`config.mk`:
```
export PLATFORM = ihp-sg13g2
export DESIGN_NAME = delay_arbiter
export DESIGN_NICKNAME = d
export VERILOG_FILES = /design/src/rtl/delay_arbiter.sv
export SDC_FILE = /design/constraint.sdc
export NUM_CORES = 1
export LEC_CHECK = 0
export BUFFER_PORTS_ARGS = -buffer_cell sg13g2_buf_2
export CORE_ASPECT_RATIO = 0.5
export CORE_MARGIN = 20
export CORE_UTILIZATION = 28
export CTS_BUF_LIST = sg13g2_buf_2 sg13g2_buf_4 sg13g2_buf_8
export CTS_CLUSTER_SIZE = 4
export DETAILED_ROUTE_END_ITERATION = 10
export SYNTH_ARGS = -nofsm -noshare
export SYNTH_HDL_FRONTEND = slang
export SYNTH_SLANG_ARGS = --single-unit
export TNS_END_PERCENT = 100
```
`constraint.sdc`:
```
create_clock -name clk -period 2 [get_ports clk]
set_clock_uncertainty 0.05 [all_clocks]
set_input_delay 0.3 -clock clk [delete_from_list [all_inputs] [get_ports clk]]
set_output_delay 0.3 -clock clk [all_outputs]
set_load 0.005 [all_outputs]
```
`src/rtl/delay_arbiter.sv`:
```
`default_nettype none
// ============================================================================
// Module      : delay_arbiter
// Description : Round-robin arbiter sharing one prescaled delay timer among
//               three requesters; Moore outputs, all registered.
// Revision    : 1.0 - initial release
// ============================================================================
module delay_arbiter #(
  parameter int N_REQ    = 3,
  parameter int PRESCALE = 19,
  parameter int CNT_W    = 8
) (
  input  logic                   clk,
  input  logic                   rst_n,
  input  logic [N_REQ-1:0]       req_i,
  input  logic [N_REQ*CNT_W-1:0] dly_i,
  output logic [N_REQ-1:0]       gnt_o,
  output logic [N_REQ-1:0]       done_o,
  output logic                   busy_o,
  output logic                   tick_o
);

  localparam int                 IDX_W      = 2;
  localparam logic [IDX_W-1:0]   C_LAST_IDX = IDX_W'(N_REQ - 1);
  localparam logic [7:0]         C_PS_MAX   = 8'(PRESCALE - 1);
  localparam logic [CNT_W-1:0]   C_REM_ONE  = CNT_W'(1);

  typedef enum logic [1:0] {
    S_IDLE = 2'd0,
    S_LOAD = 2'd1,
    S_RUN  = 2'd2,
    S_DONE = 2'd3
  } state_t;

  state_t             state_q, state_d;
  logic [IDX_W-1:0]   win_q,   win_d;
  logic [IDX_W-1:0]   last_q,  last_d;
  logic [CNT_W-1:0]   rem_q,   rem_d;
  logic [7:0]         pcnt_q,  pcnt_d;
  logic [N_REQ-1:0]   gnt_q,   gnt_d;
  logic [N_REQ-1:0]   done_q,  done_d;
  logic               busy_q,  busy_d;
  logic               tick_q,  tick_d;

  logic               pick_found;
  logic [IDX_W-1:0]   pick_idx;
  logic [IDX_W-1:0]   cand;
  logic [CNT_W-1:0]   dly_sel;

  // Search starts one past the last served index and wraps around.
  always_comb begin
    pick_found = 1'b0;
    pick_idx   = last_q;
    cand       = last_q;
    for (int k = 0; k < N_REQ; k++) begin
      cand = (cand == C_LAST_IDX) ? '0 : cand + IDX_W'(1);
      if (!pick_found && req_i[cand]) begin
        pick_found = 1'b1;
        pick_idx   = cand;
      end
    end
  end

  always_comb begin
    dly_sel = '0;
    for (int i = 0; i < N_REQ; i++) begin
      if (win_q == IDX_W'(i)) begin
        dly_sel = dly_i[i*CNT_W +: CNT_W];
      end
    end
  end

  always_comb begin
    state_d = state_q;
    win_d   = win_q;
    last_d  = last_q;
    rem_d   = rem_q;
    pcnt_d  = pcnt_q;

    case (state_q)
      S_IDLE: begin
        pcnt_d = '0;
        if (pick_found) begin
          win_d   = pick_idx;
          state_d = S_LOAD;
        end
      end
      S_LOAD: begin
        rem_d   = dly_sel;
        pcnt_d  = '0;
        state_d = (dly_sel == '0) ? S_DONE : S_RUN;
      end
      S_RUN: begin
        if (pcnt_q == C_PS_MAX) begin
          pcnt_d = '0;
          rem_d  = rem_q - C_REM_ONE;
          if (rem_q == C_REM_ONE) begin
            state_d = S_DONE;
          end
        end else begin
          pcnt_d = pcnt_q + 8'd1;
        end
      end
      S_DONE: begin
        pcnt_d  = '0;
        last_d  = win_q;
        state_d = S_IDLE;
      end
      default: begin
        state_d = S_IDLE;
      end
    endcase

    // Outputs are computed from next-state values so the flops present
    // them in the same cycle the FSM occupies the corresponding state.
    busy_d = (state_d != S_IDLE);
    tick_d = (state_d == S_RUN) && (pcnt_d == C_PS_MAX);
    for (int i = 0; i < N_REQ; i++) begin
      gnt_d[i]  = (state_d != S_IDLE) && (win_d == IDX_W'(i));
      done_d[i] = (state_d == S_DONE) && (win_d == IDX_W'(i));
    end
  end

  always_ff @(posedge clk or negedge rst_n) begin
    if (!rst_n) begin
      state_q <= S_IDLE;
      win_q   <= '0;
      last_q  <= C_LAST_IDX;
      rem_q   <= '0;
      pcnt_q  <= '0;
      gnt_q   <= '0;
      done_q  <= '0;
      busy_q  <= 1'b0;
      tick_q  <= 1'b0;
    end else begin
      state_q <= state_d;
      win_q   <= win_d;
      last_q  <= last_d;
      rem_q   <= rem_d;
      pcnt_q  <= pcnt_d;
      gnt_q   <= gnt_d;
      done_q  <= done_d;
      busy_q  <= busy_d;
      tick_q  <= tick_d;
    end
  end

  assign gnt_o  = gnt_q;
  assign done_o = done_q;
  assign busy_o = busy_q;
  assign tick_o = tick_q;

endmodule
`default_nettype wire

```
==> results of run 1 <==
==> power by group through the flow <==
| stage | Clock (mW) | Sequential, mW | Combinational (mW) |
|---|---|---|---|
| after global routing | 0.535 | 1.21 | 0.822 |
| final | 0.505 | 1.19 | 0.740 |
| after CTS | 0.513 | 1.19 | 0.738 |
| after global placement | 0 | 1.19 | 0.721 |
| after detailed placement | 0 | 1.19 | 0.735 |
| after floorplan | 0 | 1.16 | 0.566 |
==> layout make-up <==
type | count | area [sq um] | area share, %
Timing Repair Buffer | 48 | 414 | 11.6
Multi-Input combinational cell | 138 | 1420 | 39.9
Inverter | 6 | 32.7 | 0.917
Sequential cell | 30 | 1470 | 41.3
Clock buffer | 9 | 212 | 5.96
Clock inverter | 2 | 10.9 | 0.306
==> worst max path at each step <==
stage / from / endpoint / slack, ns / depth (start not counted)
2_1_floorplan: win_q[0] / done_o[0] / 0.83 / 6
3_3_place_gp: win_q[0] / done_o[0] / 0.56 / 6
3_5_place_dp: win_q[0] / done_o[0] / 0.51 / 6
4_1_cts: win_q[0] / done_o[0] / 0.49 / 6
5_1_grt: pcnt_q[5] / rem_q[3] / 0.38 / 6
6_report: win_q[0] / done_o[0] / 0.51 / 6
==> metal layers <==
layer | wire, um | track usage, % | vias up
Metal5 | 0 | 0 | -
Metal3 | 2730 | 6.70 | 16
Metal2 | 3330 | 10.0 | 660
Metal4 | 73 | 0 | 0
Metal1 | - | - | 763
==> flip-flops by register name, summed over array words and instances (netlist names) <==
signal   flops
last_q       2
gnt_o        3
state_q      2
tick_o       1
rem_q        8
done_o       3
win_q        2
busy_o       1
pcnt_q       8
==> worst max-delay path: cells and delay by family (launching register included) <==
kind	cells	cell delay, ns
simple gates	2	0.29
mux	1	0.22
buf+inv	1	0.21
flops	1	0.26
compound gates	2	0.35
==> cells in the mapped netlist, types with 2 or more instances <==
master	number
mux2_1	12
a21oi_1	7
and2_1	8
xnor2_1	3
or2_1	2
nand2b_1	6
nor2_1	27
nor3_1	5
nor4_1	2
buf_1	4
dfrbpq_1	30
a22oi_1	10
nand3_1	5
or3_1	4
o21ai_1	19
inv_1	6
buf_4	2
xor2_1	4
nand2_1	8
nor2b_1	4
nand4_1	5
==> per-stage QoR <==
stage / setup slack (ns) / util, % / cells / instance area, sq um / total power, mW
floorplan: 0.832 / - / 180 / 2980 / 1.72
global placement: 0.556 / 33.7 / 222 / 3340 / 1.91
detailed placement: 0.505 / 33.7 / 222 / 3340 / 1.93
CTS: 0.493 / 36.0 / 233 / 3560 / 2.44
global route: 0.385 / 36.0 / 233 / 3560 / 2.57
finish: 0.513 / 36.0 / 233 / 3560 / 2.43
==> logic make-up after synthesis <==
| group | share of synthesized area [%] |
|---|---|
| compound gates | 12.9 |
| buf+inv | 3.04 |
| xor+xnor | 3.41 |
| flops | 49.3 |
| simple gates | 24.0 |
| mux | 7.30 |
==> flow_summary.toml, run 1 <==
[timing]
slew_viol_final = 0
layout_min_cycle_time_ns = 1.49
fin_crit_sh_pct = 74.3
hold_viol_final = 0
max_freq_mhz = 673
whs_ns = 0.244
slew_headroom_pct = 82.7
setup_viol = 0
rsz0062_at_grt = "false"
tightestPinTransition_ns = 0.433
drv_fanout = 0
fin_tns_setup_ns = 0

[worst_setup_path]
critical_path_class = "register to register"
worstPathMaxFanout = 7
ff2ff_setup_slack_ns = 0.51
r2r-start = "win_q[0]"
r2r-end = "done_o[0]"
r2r_cells = 6
cpMaxStageDelayCell = "dfrbpq_1"
start_kind = "register"
crit_required_ns = 2.00
crit_chain = "buf_1 > mux2_1 > a221oi_1 > nand4_1 > o21ai_1 > and2_1"
max_stage_delay_ns = 0.26
critPathCaptureType = "register"
arrival_ns = 1.48

[floorplan]
dieArea_sq_um = 21000
core_sq_um = 9900
io_pins = 37
num_rows = 18
tap_cells = 0
start_util_pct = 30.1
die_h_um = 113
die_x_um = 186

[power_and_ir_drop]
p_leak_nw = 413
p_switching_uw = 700
power.density_nw_per_um2 = 683
switching_share_pct = 28.8
internal_power_mw = 1.73
pwr-share-clk_pct = 20.7
ir_drop_mv = 15.9
power_frac_seq_pct = 48.9
power_frac_comb_pct = 30.4

[cells_and_area]
final_common_cell = "buf_2"
syn_to_final_growth_pct = 19.4
layout_common_cells = "buf_2, dfrbpq_1, nor2_1"
fillers = 644
nets = 262
layout-drive-gt1-share_pct = 20.6
n_antenna_cell = 0

[synth]
synth_cell_types = 28
ys_ff_latch = 30
syn-cell-area_sq_um = 2980
synth_ff_type = "dfrbpq_1"
ys_top_cells_by_area = "dfrbpq_1, mux2_1, nor2_1"
syn_inst = 180
synth_top_area_share_pct = 49.3
syn_avg_cell_area_sq_um = 16.6
synth_top_area_cell = "dfrbpq_1"
ys_seq_area_share_pct = 49.3
synth_nets = 209
ys_warn_count = 1

[clocking]
cts_resized = 0
clk_latency_ns = 0.17
cts_tree = "built"
cts_htree_levels = 3
cts.sinks = 30
clockBufferDepth = 2
root_buffer = "buf_8"
cts_buffers = 9
ctsHoldBuffers = 0
cts_setup_buffers = 0
clk_pin_slew_worst_paths_ns = 0.02

[global_route]
grt_pass1_vias = 1500
grt_pass1_wl_um = 9570
grt_use_total_pct = 4.09
grt_overflow = 0
antenna_found_initial = 0
grt_max_degree = 9

[route]
drt_first_pass_iters = 4
antenna_left = 0
drt-total-wl_um = 6140
routed-via-count = 1439
drc = 0
detail_route.wl_per_cell_um = 26.3
dr.first_iter.drc_count = 60
via_per_inst = 6.18

[place]
portBuffers = 36
dp_hpwl_um = 4950
routabilityCongestion = 0.567

[hold_path]
hp-class = "register to register"
hp-start = "pcnt_q[3]"
min_to = "tick_o"
min_path_cells = 1

[status]
outcome = "complete, no violations"

[flow_run]
max_cap_violations = 0
Note: power is estimated with default switching activity, not from simulation.
==> run 2, diff against run 1 <==
- clock period: 2 -> 1.5 ns (I/O delays scaled with it)
==> run 2 against run 1 <==
  * Flip-flop and latch count stayed put
  * Utilization is 0.33 points higher
  * Register-to-register slack got worse by 0.43 ns
  * Final area is 0.92% higher
  * Global-route usage about the same
  * Sequential power up 33%
  * Non-clock buffer count increased by 3
  * Sequential share of layout area down 0.37 points
==> flow_summary.toml, run 2 (same netlist as run 1, synthesis figures left out) <==
[status]
outcome = "complete, no violations"

[worst_setup_path]
worstPathMaxFanout = 8
r2r-start = "win_q[0]"
crit_required_ns = 1.50
cp_num_buf_inv = 2
max_stage_delay_ns = 0.23
start_kind = "register"
critical_path_class = "register to register"
crit_family = "compound AO/OA/AOI/OAI gates"
r2r-end = "done_o[2]"
crit_chain = "buf_2 > nor2b_1 > buf_2 > a221oi_1 > nand4_1 > o21ai_1 > and2_1"
cp_num_cells = 7
critPathCaptureType = "register"
critPathLaunch = "win_q[0]"
arrival_ns = 1.41
cpMaxStageDelayCell = "dfrbpq_1"
r2r_cells = 7
ff2ff_setup_slack_ns = 0.09
path_common_cell = "buf_2"

[timing]
slew_viol_final = 0
whs_ns = 0.244
slew_headroom_pct = 84.1
setup_viol = 0
fin_tns_setup_ns = 0
rsz0062_at_grt = "false"
tightestPinTransition_ns = 0.398
layout_min_cycle_time_ns = 1.41
hold_viol_final = 0
fin_crit_sh_pct = 94.2
drv_fanout = 0
max_freq_mhz = 708
setup_ws_ns = 0.0872

[cells_and_area]
layout_common_cells = "buf_2, dfrbpq_1, nor2_1"
fillers = 646
reg_top3 = "pcnt_q (8), rem_q (8)"
stdcell_count = 236
nets = 265
n_antenna_cell = 0
syn_to_final_growth_pct = 20.5
stdcell_area_sq_um = 3590
post-route-util_pct = 36.3
final_common_cell = "buf_2"
layout-drive-gt1-share_pct = 21.6

[global_route]
grt_max_degree = 9
grt_use_total_pct = 4.08
grt_overflow = 0
grt_pass1_wl_um = 9650
antenna_found_initial = 0
grt_pass1_vias = 1565

[floorplan]
die_h_um = 113
start_util_pct = 30.1
num_rows = 18
die_x_um = 186
dieArea_sq_um = 21000
io_pins = 37
core_sq_um = 9900
tap_cells = 0

[clocking]
cts_resized = 0
cts.sinks = 30
cts_htree_levels = 3
cts_tree = "built"
clk_pin_slew_worst_paths_ns = 0.03
cts_setup_buffers = 0
root_buffer = "buf_8"
cts_buffers = 9
ctsHoldBuffers = 0
clockBufferDepth = 2
clk_latency_ns = 0.16

[flow_run]
max_cap_violations = 0

[power_and_ir_drop]
switching_share_pct = 28.3
fin_total_pwr_mw = 3.25
power_frac_comb_pct = 30.9
pwr-share-clk_pct = 20.5
power_frac_seq_pct = 48.6
p_leak_nw = 410
ir_drop_mv = 4.88
internal_power_mw = 2.33
power.density_nw_per_um2 = 903
p_switching_uw = 918

[hold_path]
min_to = "tick_o"
min_path_cells = 1
hp-start = "pcnt_q[3]"
hp-class = "register to register"

[route]
dr.first_iter.drc_count = 93
routed-via-count = 1471
detail_route.wl_per_cell_um = 26.0
drt_first_pass_iters = 4
antenna_left = 0
drc = 0
drt-total-wl_um = 6130
via_per_inst = 6.23

[place]
post-place-ws_ns = 0.0887
routabilityCongestion = 0.565
dpl_cell_area_sq_um = 3370
dp_cells = 225
dp_hpwl_um = 5020
portBuffers = 36
==> run 2: changes by cell type in the layout (fill, tap and decap cells not counted) <==
cell | previous run | this run
buf_4 | 0 | 1
buf_2 | 36 | 38
==> run 2: layer usage <==
layer / track usage (%) / vias up / share of wire, % / wire, um
Metal5: 0 / - / 0 / 0
Metal4: 0 / 0 / 1.6 / 100
Metal3: 7.27 / 25 / 48 / 2910
Metal2: 9.28 / 676 / 51 / 3110
Metal1: - / 770 / - / -
==> run 2: cell type report <==
class | instances | area [sq um] | area share (%)
clock buffer | 9 | 212 | 5.91
clock inverter | 2 | 10.9 | 0.303
inverter | 6 | 32.7 | 0.909
multi-input combinational | 138 | 1420 | 39.6
sequential | 30 | 1470 | 40.9
timing repair buffer | 51 | 446 | 12.4
==> run 2: worst max-delay path by stage <==
stage / to / slack (ns)
floorplan: done_o[0] / 0.33
detailed placement: done_o[2] / 0.09
global route: done_o[2] / 0.008
global placement: done_o[0] / 0.17
finish: done_o[2] / 0.09
CTS: done_o[2] / 0.09
==> run 2: power groups by stage <==
| stage | clock, mW | sequential (mW) | combinational, mW |
|---|---|---|---|
| floorplan | 0 | 1.54 | 0.755 |
| global placement | 0 | 1.57 | 0.986 |
| detailed placement | 0 | 1.58 | 1.00 |
| CTS | 0.673 | 1.58 | 1.01 |
| global route | 0.705 | 1.60 | 1.11 |
| finish | 0.665 | 1.58 | 1.00 |
==> run 3, diff against run 2 <==
- CORE_ASPECT_RATIO: 0.5 -> not set
- CORE_UTILIZATION: 28 -> 50
- GPL_TIMING_DRIVEN: not set -> 0
- PLACE_DENSITY: not set -> 0.75
==> run 3 against run 2 <==
  * Cell count rose by 2.5%
  * Flip-flop and latch count unchanged
  * Hold slack better by 0.0056 ns
  * First-iteration DRC count increased by 95%
==> flow_summary.toml, run 3 (same netlist as run 1, synthesis figures left out) <==
[timing]
layout_min_cycle_time_ns = 1.39
slew_viol_final = 0
setup_viol = 0
rsz0062_at_grt = "false"
drv_fanout = 0
tightestPinTransition_ns = 0.397
max_freq_mhz = 721
fin_crit_sh_pct = 92.4
hold_viol_final = 0
slew_headroom_pct = 84.2

[clocking]
root_buffer = "buf_4"
clockBufferDepth = 2
cts_buffers = 9
cts.sinks = 30
clk_latency_ns = 0.22
cts_tree = "built"
cts_htree_levels = 3
clk_pin_slew_worst_paths_ns = 0.04

[power_and_ir_drop]
fin_total_pwr_mw = 3.08
ir_drop_mv = 12.9
power.density_nw_per_um2 = 862
p_leak_nw = 139

[global_route]
grt_use_total_pct = 6.26
grt_overflow = 0
grt_pass1_wl_um = 9530
antenna_found_initial = 0
grt_max_degree = 9
grt_pass1_vias = 1502

[cells_and_area]
nets = 271
fillers = 290
layout-drive-gt1-share_pct = 21.5
final_common_cell = "buf_2"
layout_common_cells = "buf_2, dfrbpq_1, nor2_1"
stdcell_area_sq_um = 3580
reg_top3 = "pcnt_q (8), rem_q (8)"
syn_to_final_growth_pct = 20.0
n_antenna_cell = 0

[worst_setup_path]
critical_path_class = "register to register"
start_kind = "register"
worstPathMaxFanout = 8
critPathCaptureType = "register"
crit_required_ns = 1.54
arrival_ns = 1.43

[floorplan]
num_rows = 19
start_util_pct = 54.1
die_x_um = 117
core_sq_um = 5520
dieArea_sq_um = 13700
die_h_um = 117
tap_cells = 0
io_pins = 37

[route]
detail_route.wl_per_cell_um = 25.4
dr.first_iter.drc_count = 181
via_per_inst = 6.38
drt_first_pass_iters = 4
antenna_left = 0
drc = 0
drt-total-wl_um = 6150
routed-via-count = 1545

[place]
dp_hpwl_um = 4750
portBuffers = 36
routabilityCongestion = 0.603
dpl_cell_area_sq_um = 3380

[hold_path]
hp-class = "register to register"

[flow_run]
max_cap_violations = 0

[status]
outcome = "complete, no violations"
## run 3: cell count changes in the layout (fill, tap and decap cells not counted), sizes merged
cell / delta
buf: +6
## run 3: worst max-delay path: stages, from the launching register on
cell,delay (ns)
dfrbpq_1,0.21
or4_1,0.24
nor4_2,0.15
a21oi_2,0.15
buf_4,0.11
buf_1,0.15
o21ai_1,0.13
o21ai_1,0.07
## run 3: final cells by class
class	instances	area [sq um]	share of cell area [%]
repair buffers	51	452	12.6
clock buffers	9	131	3.65
clock inverters	2	10.9	0.304
flip-flops and latches	30	1470	41.1
multi-input cells	138	1420	39.8
inverters	6	32.7	0.913
plain buffers	6	58.1	1.62
## run 3: stage by stage
step / hold slack, ns / TNS [ns] / util, % / setup WS [ns] / std cells
after floorplan: 0.214 / 0 / - / 0.332 / 180
after global placement: 0.222 / 0 / 60.0 / 0.176 / 216
after detailed placement: 0.238 / -0.101 / 61.3 / -0.0411 / 226
after CTS: 0.247 / 0 / 64.0 / 0.0205 / 238
after global routing: 0.277 / 0 / 64.9 / 0.0249 / 242
final: 0.249 / 0 / 64.9 / 0.114 / 242
## run 3: metal layers
| layer | track usage, % | up-vias | wire length, um |
|---|---|---|---|
| Metal5 | 0 | - | 6 |
| Metal3 | 9.91 | 59 | 2720 |
| Metal1 | - | 786 | - |
| Metal4 | 0 | 3 | 289 |
| Metal2 | 15.9 | 697 | 3130 |
## run 3: timing repair
action / 4_1_cts / 5_1_grt
hold buffers: 0 / 0
hold endpoints to repair: 0 / 0
setup endpoints to repair: 8 / 8
pin swaps: 2 / 5
setup buffers: 1 / 4
gates resized for setup: 1 / 3
## run 3: worst paths after layout
check                           depth (start not counted)       from         to  slack, ns
worst max-delay path                                    7  pcnt_q[5]   rem_q[6]       0.11
worst min-delay path                                    1  pcnt_q[3]     tick_o       0.25
worst max register to register                          7  pcnt_q[5]   rem_q[6]       0.11
worst min register to register                          1  pcnt_q[3]     tick_o       0.25
max in group asynchronous                               3      rst_n  pcnt_q[1]       0.75
min in group asynchronous                               2      rst_n   gnt_o[2]       0.38
## run 3: power breakdown
| part | internal [mW] | switching, mW | total, mW |
|---|---|---|---|
| clock network | 0.223 | 0.197 | 0.420 |
| logic | 0.501 | 0.588 | 1.09 |
| registers | 1.43 | 0.148 | 1.58 |
| total | 2.15 | 0.932 | 3.08 |
